[config.mk]
export PLATFORM = asap7
export DESIGN_NAME = rom_reader
export DESIGN_NICKNAME = d
export VERILOG_FILES = /design/src/rtl/rom_reader_pkg.sv /design/src/rtl/rom_reader.sv
export SDC_FILE = /design/constraint.sdc
export NUM_CORES = 1
export LEC_CHECK = 0
export ABC_AREA = 1
export BUFFER_PORTS_ARGS = -buffer_cell BUFx2_ASAP7_75t_R
export CORE_MARGIN = 1.5
export CORE_UTILIZATION = 55
export CORNER = TC
export CTS_CLUSTER_SIZE = 12
export DETAILED_ROUTE_END_ITERATION = 8
export PLACE_DENSITY = 0.81
export SYNTH_ARGS = -nofsm -noshare
export SYNTH_HDL_FRONTEND = slang
export SYNTH_SLANG_ARGS = --single-unit
[constraint.sdc]
# times in ps, capacitances in fF
create_clock -name clk -period 280 [get_ports clk]
set_clock_uncertainty 5 [all_clocks]
set_input_delay 0 -clock clk [delete_from_list [all_inputs] [get_ports clk]]
set_output_delay 0 -clock clk [all_outputs]
set_load 2 [all_outputs]
[src/rtl/rom_reader_pkg.sv]
// rtl/rom_reader_pkg.sv - shared state encoding and default widths for the burst table reader
package rom_reader_pkg;

    localparam int ADDR_W_DEF = 3;
    localparam int DATA_W_DEF = 4;
    localparam int SUM_W_DEF  = 7;

    typedef enum logic [1:0] {
        ST_IDLE  = 2'd0,
        ST_FETCH = 2'd1,
        ST_SEND  = 2'd2,
        ST_DONE  = 2'd3
    } state_t;

endpackage

[src/rtl/rom_reader.sv]
// rtl/rom_reader.sv - burst reader: walks a combinational table, presents words
// over a valid/ready output and accumulates their sum.
module rom_reader
    import rom_reader_pkg::*;
#(
    parameter int ADDR_W = ADDR_W_DEF,
    parameter int DATA_W = DATA_W_DEF,
    parameter int SUM_W  = SUM_W_DEF
) (
    input  logic              clk,
    input  logic              rst_n,
    input  logic              start,
    input  logic [ADDR_W-1:0] base_addr,
    input  logic [ADDR_W:0]   count,
    output logic [ADDR_W-1:0] rom_addr,
    input  logic [DATA_W-1:0] rom_data,
    output logic [DATA_W-1:0] out_data,
    output logic [ADDR_W-1:0] out_addr,
    output logic              out_valid,
    input  logic              out_ready,
    output logic [SUM_W-1:0]  sum,
    output logic              busy,
    output logic              done
);

    localparam int CNT_W = ADDR_W + 1;

    state_t           state;
    state_t           state_next;
    logic [CNT_W-1:0] remaining;
    logic [CNT_W-1:0] burst_len;
    logic             handshake;
    logic             load_burst;
    logic             capture;
    logic             advance;

    assign handshake = out_valid && out_ready;

    // A count of zero requests a full sweep of the table.
    assign burst_len = (count == '0) ? CNT_W'(1 << ADDR_W) : count;

    always_ff @(posedge clk or negedge rst_n) begin
        if (!rst_n) begin
            state <= ST_IDLE;
        end else begin
            state <= state_next;
        end
    end

    always_comb begin
        state_next = state;
        load_burst = 1'b0;
        capture    = 1'b0;
        advance    = 1'b0;
        case (state)
            ST_IDLE: begin
                if (start) begin
                    load_burst = 1'b1;
                    state_next = ST_FETCH;
                end
            end
            ST_FETCH: begin
                capture    = 1'b1;
                state_next = ST_SEND;
            end
            ST_SEND: begin
                if (handshake) begin
                    advance    = 1'b1;
                    state_next = (remaining == CNT_W'(1)) ? ST_DONE : ST_FETCH;
                end
            end
            ST_DONE: begin
                state_next = ST_IDLE;
            end
            default: begin
                state_next = ST_IDLE;
            end
        endcase
    end

    always_ff @(posedge clk or negedge rst_n) begin
        if (!rst_n) begin
            rom_addr  <= '0;
            remaining <= '0;
            out_data  <= '0;
            out_addr  <= '0;
            out_valid <= 1'b0;
            sum       <= '0;
        end else begin
            if (load_burst) begin
                rom_addr  <= base_addr;
                remaining <= burst_len;
                sum       <= '0;
            end
            if (capture) begin
                out_data  <= rom_data;
                out_addr  <= rom_addr;
                sum       <= sum + SUM_W'(rom_data);
                out_valid <= 1'b1;
            end
            // Address wraps naturally at the table size.
            if (advance) begin
                out_valid <= 1'b0;
                rom_addr  <= rom_addr + ADDR_W'(1);
                remaining <= remaining - CNT_W'(1);
            end
        end
    end

    assign busy = (state != ST_IDLE);
    assign done = (state == ST_DONE);

endmodule

==> summary.txt, run 1 <==
Yosys
  • Largest area contributor in the netlist: DFFASRHQNx1_ASAP7_75t_R
  • Cell count after synthesis: 165
  • Post-synthesis register bit count: 24
  • Number of warnings reported in the yosys synthesis log: 1
  • Part of the Yosys area used for sequential elements: 0.425
  • Library cells used by synthesis: 26
  • Mean post-synth cell area: 0.130 sq um
  • Area fraction of the dominant cell type after synthesis: 0.425
  • Syn Std Cell Area: 21.4 sq um
  • Cell types with the largest area share after synthesis: DFFASRHQNx1_ASAP7_75t_R, NOR2x1_ASAP7_75t_R, INVx1_ASAP7_75t_R, AOI21x1_ASAP7_75t_R, AO21x1_ASAP7_75t_R

Worst setup path
  • Startpoint type of the worst setup path: flop
  • Maximum fanout along the worst path: 6
  • CP required: 314 ps
  • CP top delay family: flip-flops
  • Crit Path Class: flop to flop
  • Max incr delay on CP: 98 ps
  • CP Buf/Inv Count: 3
  • Library cell contributing the largest single delay on the critical path: DFFASRHQNx1_ASAP7_75t_R
  • WP data arrival: 303 ps
  • Crit end category: flop
  • Cells along the critical path: NAND2x2, NOR2x2, INVx2, NOR2x1, BUFx2, AOI221x1, BUFx2
  • Most prevalent standard cell on the critical path: BUFx2_ASAP7_75t_R

Min path
  • Worst hold path class: input port to flop

Power and ir drop
  • Clk pwr share: 0.076
  • Sequential power share: 0.351
  • Total power density per cell area: 20200 nW/um^2
  • Leakage power summed over all cells: 19.3 nW
  • Net switching power figure: 0.000265 W
  • Worst VDD drop: 6.14 mV
  • Power share of the combinational group: 0.573
  • Fraction of power spent switching nets: 0.450
  • Int Pwr: 0.000324 W

Drt
  • Average via count per standard cell: 5.64
  • First-pass DRT Iterations: 4
  • Via total after detailed routing: 1731
  • Sum of routed wire segments on M2: 143 microns
  • Routed wl M3: 243 microns
  • Total wire length: 443 microns
  • Number of nets still failing antenna checks after routing: 0
  • Routed length per instance: 1.44 microns
  • First DRT Iteration DRCs: 26
  • M4 layer wire length in the routed design: 39 microns
  • Number of design rule violations left after detail routing: 0

Floorplanning
  • DIE AREA: 85.4 sq um
  • Width of the chip: 9.24 microns
  • Die height: 9.24 microns
  • Initial Utilization: 0.581
  • Total number of placement rows: 22
  • Standard cell core area: 36.9 sq um
  • I/O pin count: 35

CTS
  • Clock tree root buffer cell: BUFx2_ASAP7_75t_R
  • Number of CTS-inserted buffers: 3
  • # clock sinks: 24
  • Clock buffer depth: 2
  • Later-pin clock latency in the skew report: 51 ps
  • Post-CTS Repair Setup Buffers: 0
  • Deepest level of the CTS H-tree: 1
  • CTS tree: done
  • Clock slew seen by the registers of the worst setup and hold paths: 44 ps

Timing
  • Ratio of final minimum period to clock period: 0.959
  • Setup slack after layout: 11.5 ps
  • Summed negative setup slack over all endpoints: 0 ps
  • Least-Margin Pin Slew: 106 ps
  • Setup violations, final: 0
  • Setup repair after global routing missed its margin: no
  • Period minus WS final: 268 ps
  • Maximum clock frequency: 3720 MHz
  • Hold Violations, Final: 0
  • Max transition margin: 0.670
  • Final-report max-slew violation count: 0

Final layout
  • Synth-to-layout area growth: 36.1%
  • Antenna diode count: 0
  • Layout Nets: 280
  • Share of final-layout standard cells stronger than drive strength 1: 0.376

Run status
  • Status: complete, no violations

Placed design
  • Quantity of I/O buffers inserted on ports: 34
  • Detailed Place HPWL: 332 microns
  • Routability congestion estimate from global placement: 0.497
  • Pre-CTS worst setup slack: 26.9 ps

Global route
  • Total routing usage reported by global routing: 0.0651
  • Via count of the first global-routing pass: 1678
  • Global-route wire length before repair: 741 microns
  • Maximum number of pins on one net before global-route repair: 25
  • Congestion Overflow GR: 0

Flow run
  • Number of max-cap violations: 0
[per-layer routing]
| layer | GRT usage | share of wire |
|---|---|---|
| M2 | 0.125 | 0.32 |
| M3 | 0.149 | 0.55 |
| M4 | 0.0178 | 0.088 |
| M5 | 0.0214 | 0.034 |
| M6 | 0 | 0 |
| M7 | 0 | 0 |
[placed cells by master (no fill, tap or decap)]
master	count
INVx3_ASAP7_75t_R	1
INVx2_ASAP7_75t_R	6
INVx1_ASAP7_75t_R	32
AO32x1_ASAP7_75t_R	2
NOR2x1_ASAP7_75t_R	21
NAND2x1_ASAP7_75t_R	13
INVx4_ASAP7_75t_R	1
AND2x2_ASAP7_75t_R	4
AOI21x1_ASAP7_75t_R	11
OR3x1_ASAP7_75t_R	4
OA21x2_ASAP7_75t_R	2
AOI22x1_ASAP7_75t_R	2
AO21x1_ASAP7_75t_R	14
TIEHIx1_ASAP7_75t_R	24
AND3x1_ASAP7_75t_R	5
XOR2x2_ASAP7_75t_R	1
DFFASRHQNx1_ASAP7_75t_R	24
OAI21x1_ASAP7_75t_R	6
AO22x1_ASAP7_75t_R	2
BUFx3_ASAP7_75t_R	1
BUFx2_ASAP7_75t_R	76
BUFx6f_ASAP7_75t_R	1
AOI221x1_ASAP7_75t_R	1
NAND2x2_ASAP7_75t_R	3
NOR2x2_ASAP7_75t_R	3
OAI22x1_ASAP7_75t_R	2
FAx1_ASAP7_75t_R	1
[what timing repair did]
item,CTS,global route
hold buffers,39,0
endpoints found under the hold margin,44,0
endpoints found under the setup margin,0,1
gates resized for setup,0,0
[Yosys cell counts, drive strengths merged]
| library cell | n |
|---|---|
| XOR2 | 1 |
| AO22 | 2 |
| OR3 | 4 |
| BUF | 4 |
| OA21 | 2 |
| AO32 | 2 |
| AOI22 | 2 |
| FA | 1 |
| AND3 | 5 |
| OAI21 | 6 |
| INV | 39 |
| NAND2 | 16 |
| AND2 | 4 |
| OAI22 | 2 |
| AOI221 | 1 |
| NOR2 | 24 |
| AOI21 | 11 |
| DFFASRHQN | 24 |
| TIEHI | 1 |
| AO21 | 14 |
[path summary, 6_finish.rpt]
kind,slack (ps),end,cells after the start,from
max reg2reg,12,remaining[1],7,state[0]
max in group asynchronous,225,remaining[2],5,rst_n
min reg2reg,66,sum[6],2,sum[6]
min in group asynchronous,15,out_data[1],5,rst_n
max,12,remaining[1],7,state[0]
min,2,state[1],5,out_ready
[power by group through the flow]
stage               logic, W  clock network, W  registers [W]
floorplan           0.000256                 0       0.000198
global placement    0.000305                 0       0.000208
detailed placement  0.000310                 0       0.000210
CTS                 0.000337         0.0000450       0.000206
global route        0.000355         0.0000479       0.000209
finish              0.000337         0.0000448       0.000207
[sequential cells by signal, summed over array words and instances, names as in the netlist]
signal,flops
state,2
rom_addr,3
remaining,4
out_valid,1
out_addr,3
sum,7
out_data,4
[cell families after synthesis]
family,share of synthesized area
compound gates,0.219
fa+ha+maj,0.00953
xor+xnor,0.00749
flops,0.425
other cells,0.00204
buf+inv,0.104
simple gates,0.233
[worst reg2reg max path, stage by stage (launching register included)]
cell                     delay [ps]
DFFASRHQNx1_ASAP7_75t_R          98
NAND2x2_ASAP7_75t_R              29
NOR2x2_ASAP7_75t_R               25
INVx2_ASAP7_75t_R                28
NOR2x1_ASAP7_75t_R               17
BUFx2_ASAP7_75t_R                22
AOI221x1_ASAP7_75t_R             13
BUFx2_ASAP7_75t_R                22
[through the flow]
stage,area (sq um),total power [W],util,instances,hold WS [ps]
final,29.2,0.000588,0.791,307,1.96
after detailed placement,26.0,0.000520,0.706,264,15.3
after floorplan,22.4,0.000454,-,188,-26.2
after global routing,29.2,0.000612,0.791,307,1.61
after CTS,29.2,0.000588,0.791,307,1.37
after global placement,26.0,0.000513,0.706,264,15.0
[cell type report]
type                    instances  area, sq um
clock inverters                 1       0.0729
repair buffers                 75         5.55
flip-flops and latches         24         9.10
multi-input cells              97         10.0
fillers                       194         7.73
tie cells                      24         1.05
inverters                      39         1.84
clock buffers                   3        0.219
well taps                      44         1.28
No activity file was read; power rests on OpenSTA's default activity.
==> run 2: changes to the inputs <==
clock period = 289 ps   (was 280 ps; I/O delays follow)
==> run 2 against run 1 <==
Effect of this change:
- the run now ends with negative hold slack unresolved
- power shrank 2.5%
- final area shrank 0.15%
- count of clock-buffer cells in the layout grew 1
- global-route usage shrank 0.061 points
- core utilization shrank 0.12 points
- sequential power shrank 6%
- register-to-register slack gained 6 ps
- setup slack gained 5.8 ps
- largest cell class unchanged
==> summary.txt, run 2 (synthesized netlist as in run 1, its figures left out) <==
Timing
  • Least-Margin Pin Slew: 106 ps (+0.279 ps)
  • Final-report max-slew violation count: 0 (unchanged)
  • Tightest hold margin: -0.597 ps (-2.56 ps)
  • Period minus WS final: 272 ps (+3.16 ps)
  • Ratio of final minimum period to clock period: 0.940 (-0.0189)
  • Setup violations, final: 0 (unchanged)
  • Max transition margin: 0.669 (-0.000874)
  • Maximum clock frequency: 3680 MHz (-1.2%)
  • Hold Violations, Final: 2 (+2)
  • Setup repair after global routing missed its margin: no
  • Setup slack after layout: 17.4 ps (+5.84 ps)
  • Summed negative setup slack over all endpoints: 0 ps (unchanged)

Worst setup path
  • CP top delay family: flip-flops
  • Maximum fanout along the worst path: 6 (unchanged)
  • Max incr delay on CP: 88 ps (-10 ps)
  • WP data arrival: 303 ps (about the same)
  • Startpoint type of the worst setup path: flop
  • Most prevalent standard cell on the critical path: BUFx2_ASAP7_75t_R
  • Crit end category: flop
  • Library cell contributing the largest single delay on the critical path: DFFASRHQNx1_ASAP7_75t_R
  • Crit Path Class: flop to flop
  • Cells along the critical path: NAND2x2, NOR2x2, INVx2, AOI21x1, BUFx2, AOI21x1, BUFx2, NAND2x1, BUFx2
  • CP required: 320 ps (+6 ps)
  • CP Buf/Inv Count: 4 (+1)

Placed design
  • Quantity of I/O buffers inserted on ports: 34 (unchanged)
  • Pre-CTS worst setup slack: 25.0 ps (-1.93 ps)
  • Placed cells: 263 (-0.38%)
  • Detailed Place HPWL: 326 microns (-1.6%)
  • Instance area after placement: 25.9 sq um (-0.56%)
  • Routability congestion estimate from global placement: 0.489 (-1.4%)

Final layout
  • Registers with the most flip-flops: sum x7, out_data x4, remaining x4
  • Most frequent standard cell in the layout excluding fill and tap cells: BUFx2_ASAP7_75t_R
  • Post-route non-filler standard cell count: 305 (-0.65%)
  • Final design area excluding fillers: 29.1 sq um (-0.15%)
  • Most used cells in the layout excluding fill and tap cells: BUFx2_ASAP7_75t_R, INVx1_ASAP7_75t_R, DFFASRHQNx1_ASAP7_75t_R, TIEHIx1_ASAP7_75t_R, NOR2x1_ASAP7_75t_R
  • Share of final-layout standard cells stronger than drive strength 1: 0.372 (-0.00478)
  • Synth-to-layout area growth: 35.9%
  • Top register by number of flip-flops: sum
  • Number of flip-flops in the largest register: 7 (unchanged)
  • Antenna diode count: 0 (unchanged)
  • Layout Nets: 278 (-0.71%)

Drt
  • Sum of routed wire segments on M2: 142 microns (-0.70%)
  • Number of nets still failing antenna checks after routing: 0 (unchanged)
  • Number of design rule violations left after detail routing: 0 (unchanged)
  • M4 layer wire length in the routed design: 33 microns (-15%)
  • Via total after detailed routing: 1688 (-2.5%)
  • First-pass DRT Iterations: 3 (-1)
  • First DRT Iteration DRCs: 29 (+12%)
  • Routed wl M3: 227 microns (-6.6%)
  • Total wire length: 419 microns (-5.4%)
  • Average via count per standard cell: 5.53 (-1.8%)
  • Routed length per instance: 1.37 microns (-4.8%)

Floorplanning
  • Die height: 9.24 microns (unchanged)
  • DIE AREA: 85.4 sq um (unchanged)
  • I/O pin count: 35 (unchanged)
  • Standard cell core area: 36.9 sq um (unchanged)
  • Initial Utilization: 0.581 (unchanged)
  • Width of the chip: 9.24 microns (unchanged)
  • Total number of placement rows: 22 (unchanged)

CTS
  • # clock sinks: 24 (unchanged)
  • Clock tree root buffer cell: BUFx2_ASAP7_75t_R
  • Clock slew seen by the registers of the worst setup and hold paths: 42 ps (about the same)
  • CTS tree: done
  • Clock buffer depth: 2 (unchanged)
  • Number of CTS-inserted buffers: 3 (unchanged)
  • Later-pin clock latency in the skew report: 50 ps (about the same)
  • Deepest level of the CTS H-tree: 1 (unchanged)

Global route
  • Congestion Overflow GR: 0 (unchanged)
  • Total routing usage reported by global routing: 0.0645 (-0.000609)
  • Maximum number of pins on one net before global-route repair: 25 (unchanged)
  • Via count of the first global-routing pass: 1704 (+1.5%)
  • Global-route wire length before repair: 740 microns (-0.13%)

Power and ir drop
  • Overall power consumption: 0.000574 W (-2.5%)
  • Total power density per cell area: 19700 nW/um^2 (-2.3%)
  • Worst VDD drop: 5.80 mV (-5.6%)
  • Leakage power summed over all cells: 19.4 nW (about the same)

Min path
  • Worst hold path class: input port to async pin

Run status
  • Status: finished with violations
  • Violated checks: negative hold slack

Flow run
  • Number of max-cap violations: 0 (unchanged)
-- run 2: cell count changes in the layout (fill, tap and decap cells not counted) --
cell / previous run / this run
INVx3_ASAP7_75t_R: 1 / 0
BUFx8_ASAP7_75t_R: 0 / 1
BUFx2_ASAP7_75t_R: 76 / 74
-- run 2: worst min-delay path, delay by kind of cell --
family   cells  cell delay, ps
buf+inv      4              96
-- run 2: what timing repair did --
item,in CTS,in global routing
setup buffers,0,1
setup endpoints to repair,0,1
gates resized for setup,0,0
hold buffers,37,0
hold endpoints to repair,43,0
-- run 2: layout make-up --
type | count | area (sq um)
Fill cell | 189 | 7.77
Tap cell | 44 | 1.28
Multi-Input combinational cell | 97 | 10.0
Timing Repair Buffer | 73 | 5.41
Clock buffer | 4 | 0.394
Sequential cell | 24 | 9.10
Inverter | 39 | 1.84
Tie cell | 24 | 1.05
-- run 2: power by group --
part	leakage, nW	total [W]	switching, W	internal, W
registers	4.03	0.000195	0.0000443	0.000151
clock network	0.443	0.0000523	0.0000299	0.0000224
logic	14.9	0.000326	0.000178	0.000148
total	19.4	0.000574	0.000252	0.000322
-- run 2: metal layers --
layer	share of wire	vias up	global-route usage
M4	0.079	21	0.0192
M5	0.038	0	0.0204
M6	0	0	0
M2	0.34	894	0.130
M1	-	679	-
M7	0	-	0
M3	0.54	94	0.142
-- run 2: path summary, 6_finish.rpt --
| path | startpoint | end | slack (ps) | cells after the start |
|---|---|---|---|---|
| setup / recovery | state[1] | remaining[3] | 17 | 9 |
| hold / removal | rst_n | out_data[3] | -0.6 | 4 |
| hold reg to reg | sum[6] | sum[6] | 66 | 2 |
| min in group clk | rom_data[1] | out_data[1] | 1 | 4 |
| max in group asynchronous | rst_n | sum[0] | 249 | 4 |
| setup reg to reg | state[1] | remaining[3] | 17 | 9 |
-- run 2: stage by stage --
step / utilization / hold WS [ps]
2_1_floorplan: - / -26.2
3_3_place_gp: 0.702 / 14.9
3_5_place_dp: 0.702 / 15.3
4_1_cts: 0.785 / 0.470
5_1_grt: 0.789 / 0.610
6_report: 0.789 / -0.597
==> run 3: changes to the inputs <==
CORE_UTILIZATION = 57   (was 55)
PLACE_DENSITY = 0.83   (was 0.81)
clock period = 330 ps   (was 289 ps; I/O delays follow)
==> run 3 against run 2 <==
Effect of this change:
- first-iteration DRC count fell by 41%
- critical endpoint unchanged
- register-to-register slack improved by 29 ps
- highest routed layer unchanged
- die area fell by 2.4%
- sequential power fell by 9.7%
- routed wire length rose by 4.8%
- the run now ends clean
- power fell by 15%
- setup slack improved by 29 ps
- worst hold slack improved by 0.64 ps
- final area fell by 1.2%
- via count fell by 0.89%
- largest power group unchanged
==> summary.txt, run 3 (synthesized netlist as in run 1, its figures left out) <==
Min path
  • Worst hold path class: input port to flop
  • Startpoint of the lowest-slack hold path: start

Run status
  • Status: complete, no violations

Power and ir drop
  • Overall power consumption: 0.000490 W (-15%)
  • Fraction of power spent switching nets: 0.451 (+0.0119)
  • Clk pwr share: 0.071 (-0.020)
  • Net switching power figure: 0.000221 W (-12%)
  • Leakage power summed over all cells: 18.9 nW (-2.1%)
  • Total power density per cell area: 17000 nW/um^2 (-14%)
  • Worst VDD drop: 4.88 mV (-16%)
  • Int Pwr: 0.000269 W (-16%)
  • Power share of the combinational group: 0.569 (about the same)
  • Sequential power share: 0.360 (+0.020)

Worst setup path
  • CP Buf/Inv Count: 4 (unchanged)
  • Beginning of the critical path: state[0]
  • CP top delay family: flip-flops
  • Max incr delay on CP: 98 ps (+10 ps)
  • Cells along the critical path: NAND2x2, NOR2x2, INVx2, AOI21x1, BUFx2, AOI21x1, BUFx2, NAND2x1, BUFx2
  • Library cell contributing the largest single delay on the critical path: DFFASRHQNx1_ASAP7_75t_R
  • Crit end category: flop
  • Crit Path Class: flop to flop
  • Startpoint type of the worst setup path: flop
  • Most prevalent standard cell on the critical path: BUFx2_ASAP7_75t_R
  • Flop-to-flop setup slack: 46 ps (+29 ps)
  • CP required: 365 ps (+45 ps)
  • WP data arrival: 318 ps (+16 ps)
  • Maximum fanout along the worst path: 6 (unchanged)
  • Startpoint of the worst-slack reg-to-reg timing path: state[0]

Global route
  • Total routing usage reported by global routing: 0.0649 (+0.000401)
  • Via count of the first global-routing pass: 1655 (-2.9%)
  • Global-route wire length before repair: 731 microns (-1.2%)
  • Congestion Overflow GR: 0 (unchanged)
  • Maximum number of pins on one net before global-route repair: 25 (unchanged)

Final layout
  • Most frequent standard cell in the layout excluding fill and tap cells: BUFx2_ASAP7_75t_R
  • Post-route non-filler standard cell count: 302 (-0.98%)
  • Area used by multi-input combinational logic: 10.0 sq um (unchanged)
  • Most used cells in the layout excluding fill and tap cells: BUFx2_ASAP7_75t_R, INVx1_ASAP7_75t_R, DFFASRHQNx1_ASAP7_75t_R, TIEHIx1_ASAP7_75t_R, NOR2x1_ASAP7_75t_R
  • Footprint of the flip-flops and latches: 9.10 sq um (unchanged)
  • Final core utilization: 0.794 (+0.00472)
  • Layout Nets: 276 (-0.72%)
  • Registers with the most flip-flops: sum x7, out_data x4, remaining x4
  • Share of final-layout standard cells stronger than drive strength 1: 0.364 (-0.00731)
  • Number of flip-flops in the largest register: 7 (unchanged)
  • Top register by number of flip-flops: sum
  • Synth-to-layout area growth: 34.4%
  • Antenna diode count: 0 (unchanged)
  • Count of filler cells inserted in the layout: 182 (-3.7%)

Drt
  • Total wire length: 439 microns (+4.8%)
  • Average via count per standard cell: 5.54 (about the same)
  • Via total after detailed routing: 1673 (-0.89%)
  • First DRT Iteration DRCs: 17 (-41%)
  • First-pass DRT Iterations: 3 (unchanged)
  • Number of nets still failing antenna checks after routing: 0 (unchanged)
  • Routed length per instance: 1.45 microns (+5.8%)
  • Number of design rule violations left after detail routing: 0 (unchanged)

CTS
  • Number of CTS-inserted buffers: 3 (unchanged)
  • Clock slew seen by the registers of the worst setup and hold paths: 41 ps (about the same)
  • CTS tree: done
  • # clock sinks: 24 (unchanged)
  • Cells resized by post-CTS repair: 0 (unchanged)
  • Deepest level of the CTS H-tree: 1 (unchanged)
  • Clock tree root buffer cell: BUFx2_ASAP7_75t_R
  • Clock buffer depth: 2 (unchanged)
  • Later-pin clock latency in the skew report: 50 ps (about the same)

Floorplanning
  • Total number of placement rows: 22 (unchanged)
  • Standard cell core area: 36.2 sq um (-1.7%)
  • Initial Utilization: 0.591 (+0.0103)
  • I/O pin count: 35 (unchanged)
  • Width of the chip: 9.13 microns (-1.2%)
  • Die height: 9.13 microns (-1.2%)
  • DIE AREA: 83.3 sq um (-2.4%)

Flow run
  • Number of max-cap violations: 0 (unchanged)

Placed design
  • Placed cells: 263 (unchanged)
  • Quantity of I/O buffers inserted on ports: 34 (unchanged)
  • Detailed Place HPWL: 335 microns (+2.5%)
  • Routability congestion estimate from global placement: 0.499 (+2.0%)

Timing
  • Maximum clock frequency: 3530 MHz (-4.2%)
  • Period minus WS final: 284 ps (+12.0 ps)
  • Max transition margin: 0.662 (-0.00739)
  • Summed negative setup slack over all endpoints: 0 ps (unchanged)
  • Final-report max-slew violation count: 0 (unchanged)
  • Ratio of final minimum period to clock period: 0.859 (-0.0805)
  • Least-Margin Pin Slew: 108 ps (+2.37 ps)
  • Hold Violations, Final: 0 (-2)
  • Setup repair after global routing missed its margin: no
  • Setup violations, final: 0 (unchanged)
run 3: what timing repair did:
action,CTS,global route
setup buffers,0,0
hold endpoints to repair,41,1
hold buffers,35,1
run 3: final cells by class:
| type | count | share of cell area |
|---|---|---|
| Clock buffer | 3 | 0.00760 |
| Inverter | 39 | 0.0638 |
| Multi-Input combinational cell | 97 | 0.349 |
| Sequential cell | 24 | 0.316 |
| Tap cell | 44 | 0.0446 |
| Tie cell | 24 | 0.0365 |
| Timing Repair Buffer | 71 | 0.182 |
run 3: metrics by stage:
stage / setup WS (ps) / hold slack (ps) / area, sq um
floorplan: 79.9 / -26.2 / 22.4
global placement: 75.9 / 14.8 / 25.9
detailed placement: 65.4 / 15.9 / 25.9
CTS: 49.6 / 0.0119 / 28.7
global route: 37.5 / 1.54 / 28.8
finish: 46.4 / 0.0474 / 28.8
run 3: final timing paths:
kind                                end  cells after the start
max                        remaining[3]                      9
min reg2reg                      sum[6]                      2
min in group asynchronous        sum[2]                      4
min                              sum[3]                      5
max in group asynchronous        sum[0]                      4
max reg2reg                remaining[3]                      9
run 3: metal layers:
| metal | GRT usage | wire, microns |
|---|---|---|
| M3 | 0.148 | 245 |
| M7 | 0 | 0 |
| M4 | 0.0195 | 34 |
| M2 | 0.124 | 143 |
| M6 | 0 | 0 |
| M5 | 0.0202 | 15 |
run 3: worst register-to-register path: cells and delay by family (launching register included):
family / cells / stage delay (ps)
flops: 1 / 98
simple gates: 3 / 58
compound gates: 2 / 26
buf+inv: 4 / 87
run 3: power by group through the flow:
stage | Clock [W] | Sequential, W | Combinational (W)
final | 0.0000349 | 0.000176 | 0.000279
after global placement | 0 | 0.000178 | 0.000255
after global routing | 0.0000365 | 0.000179 | 0.000293
after CTS | 0.0000343 | 0.000176 | 0.000279
after detailed placement | 0 | 0.000179 | 0.000260
after floorplan | 0 | 0.000168 | 0.000217
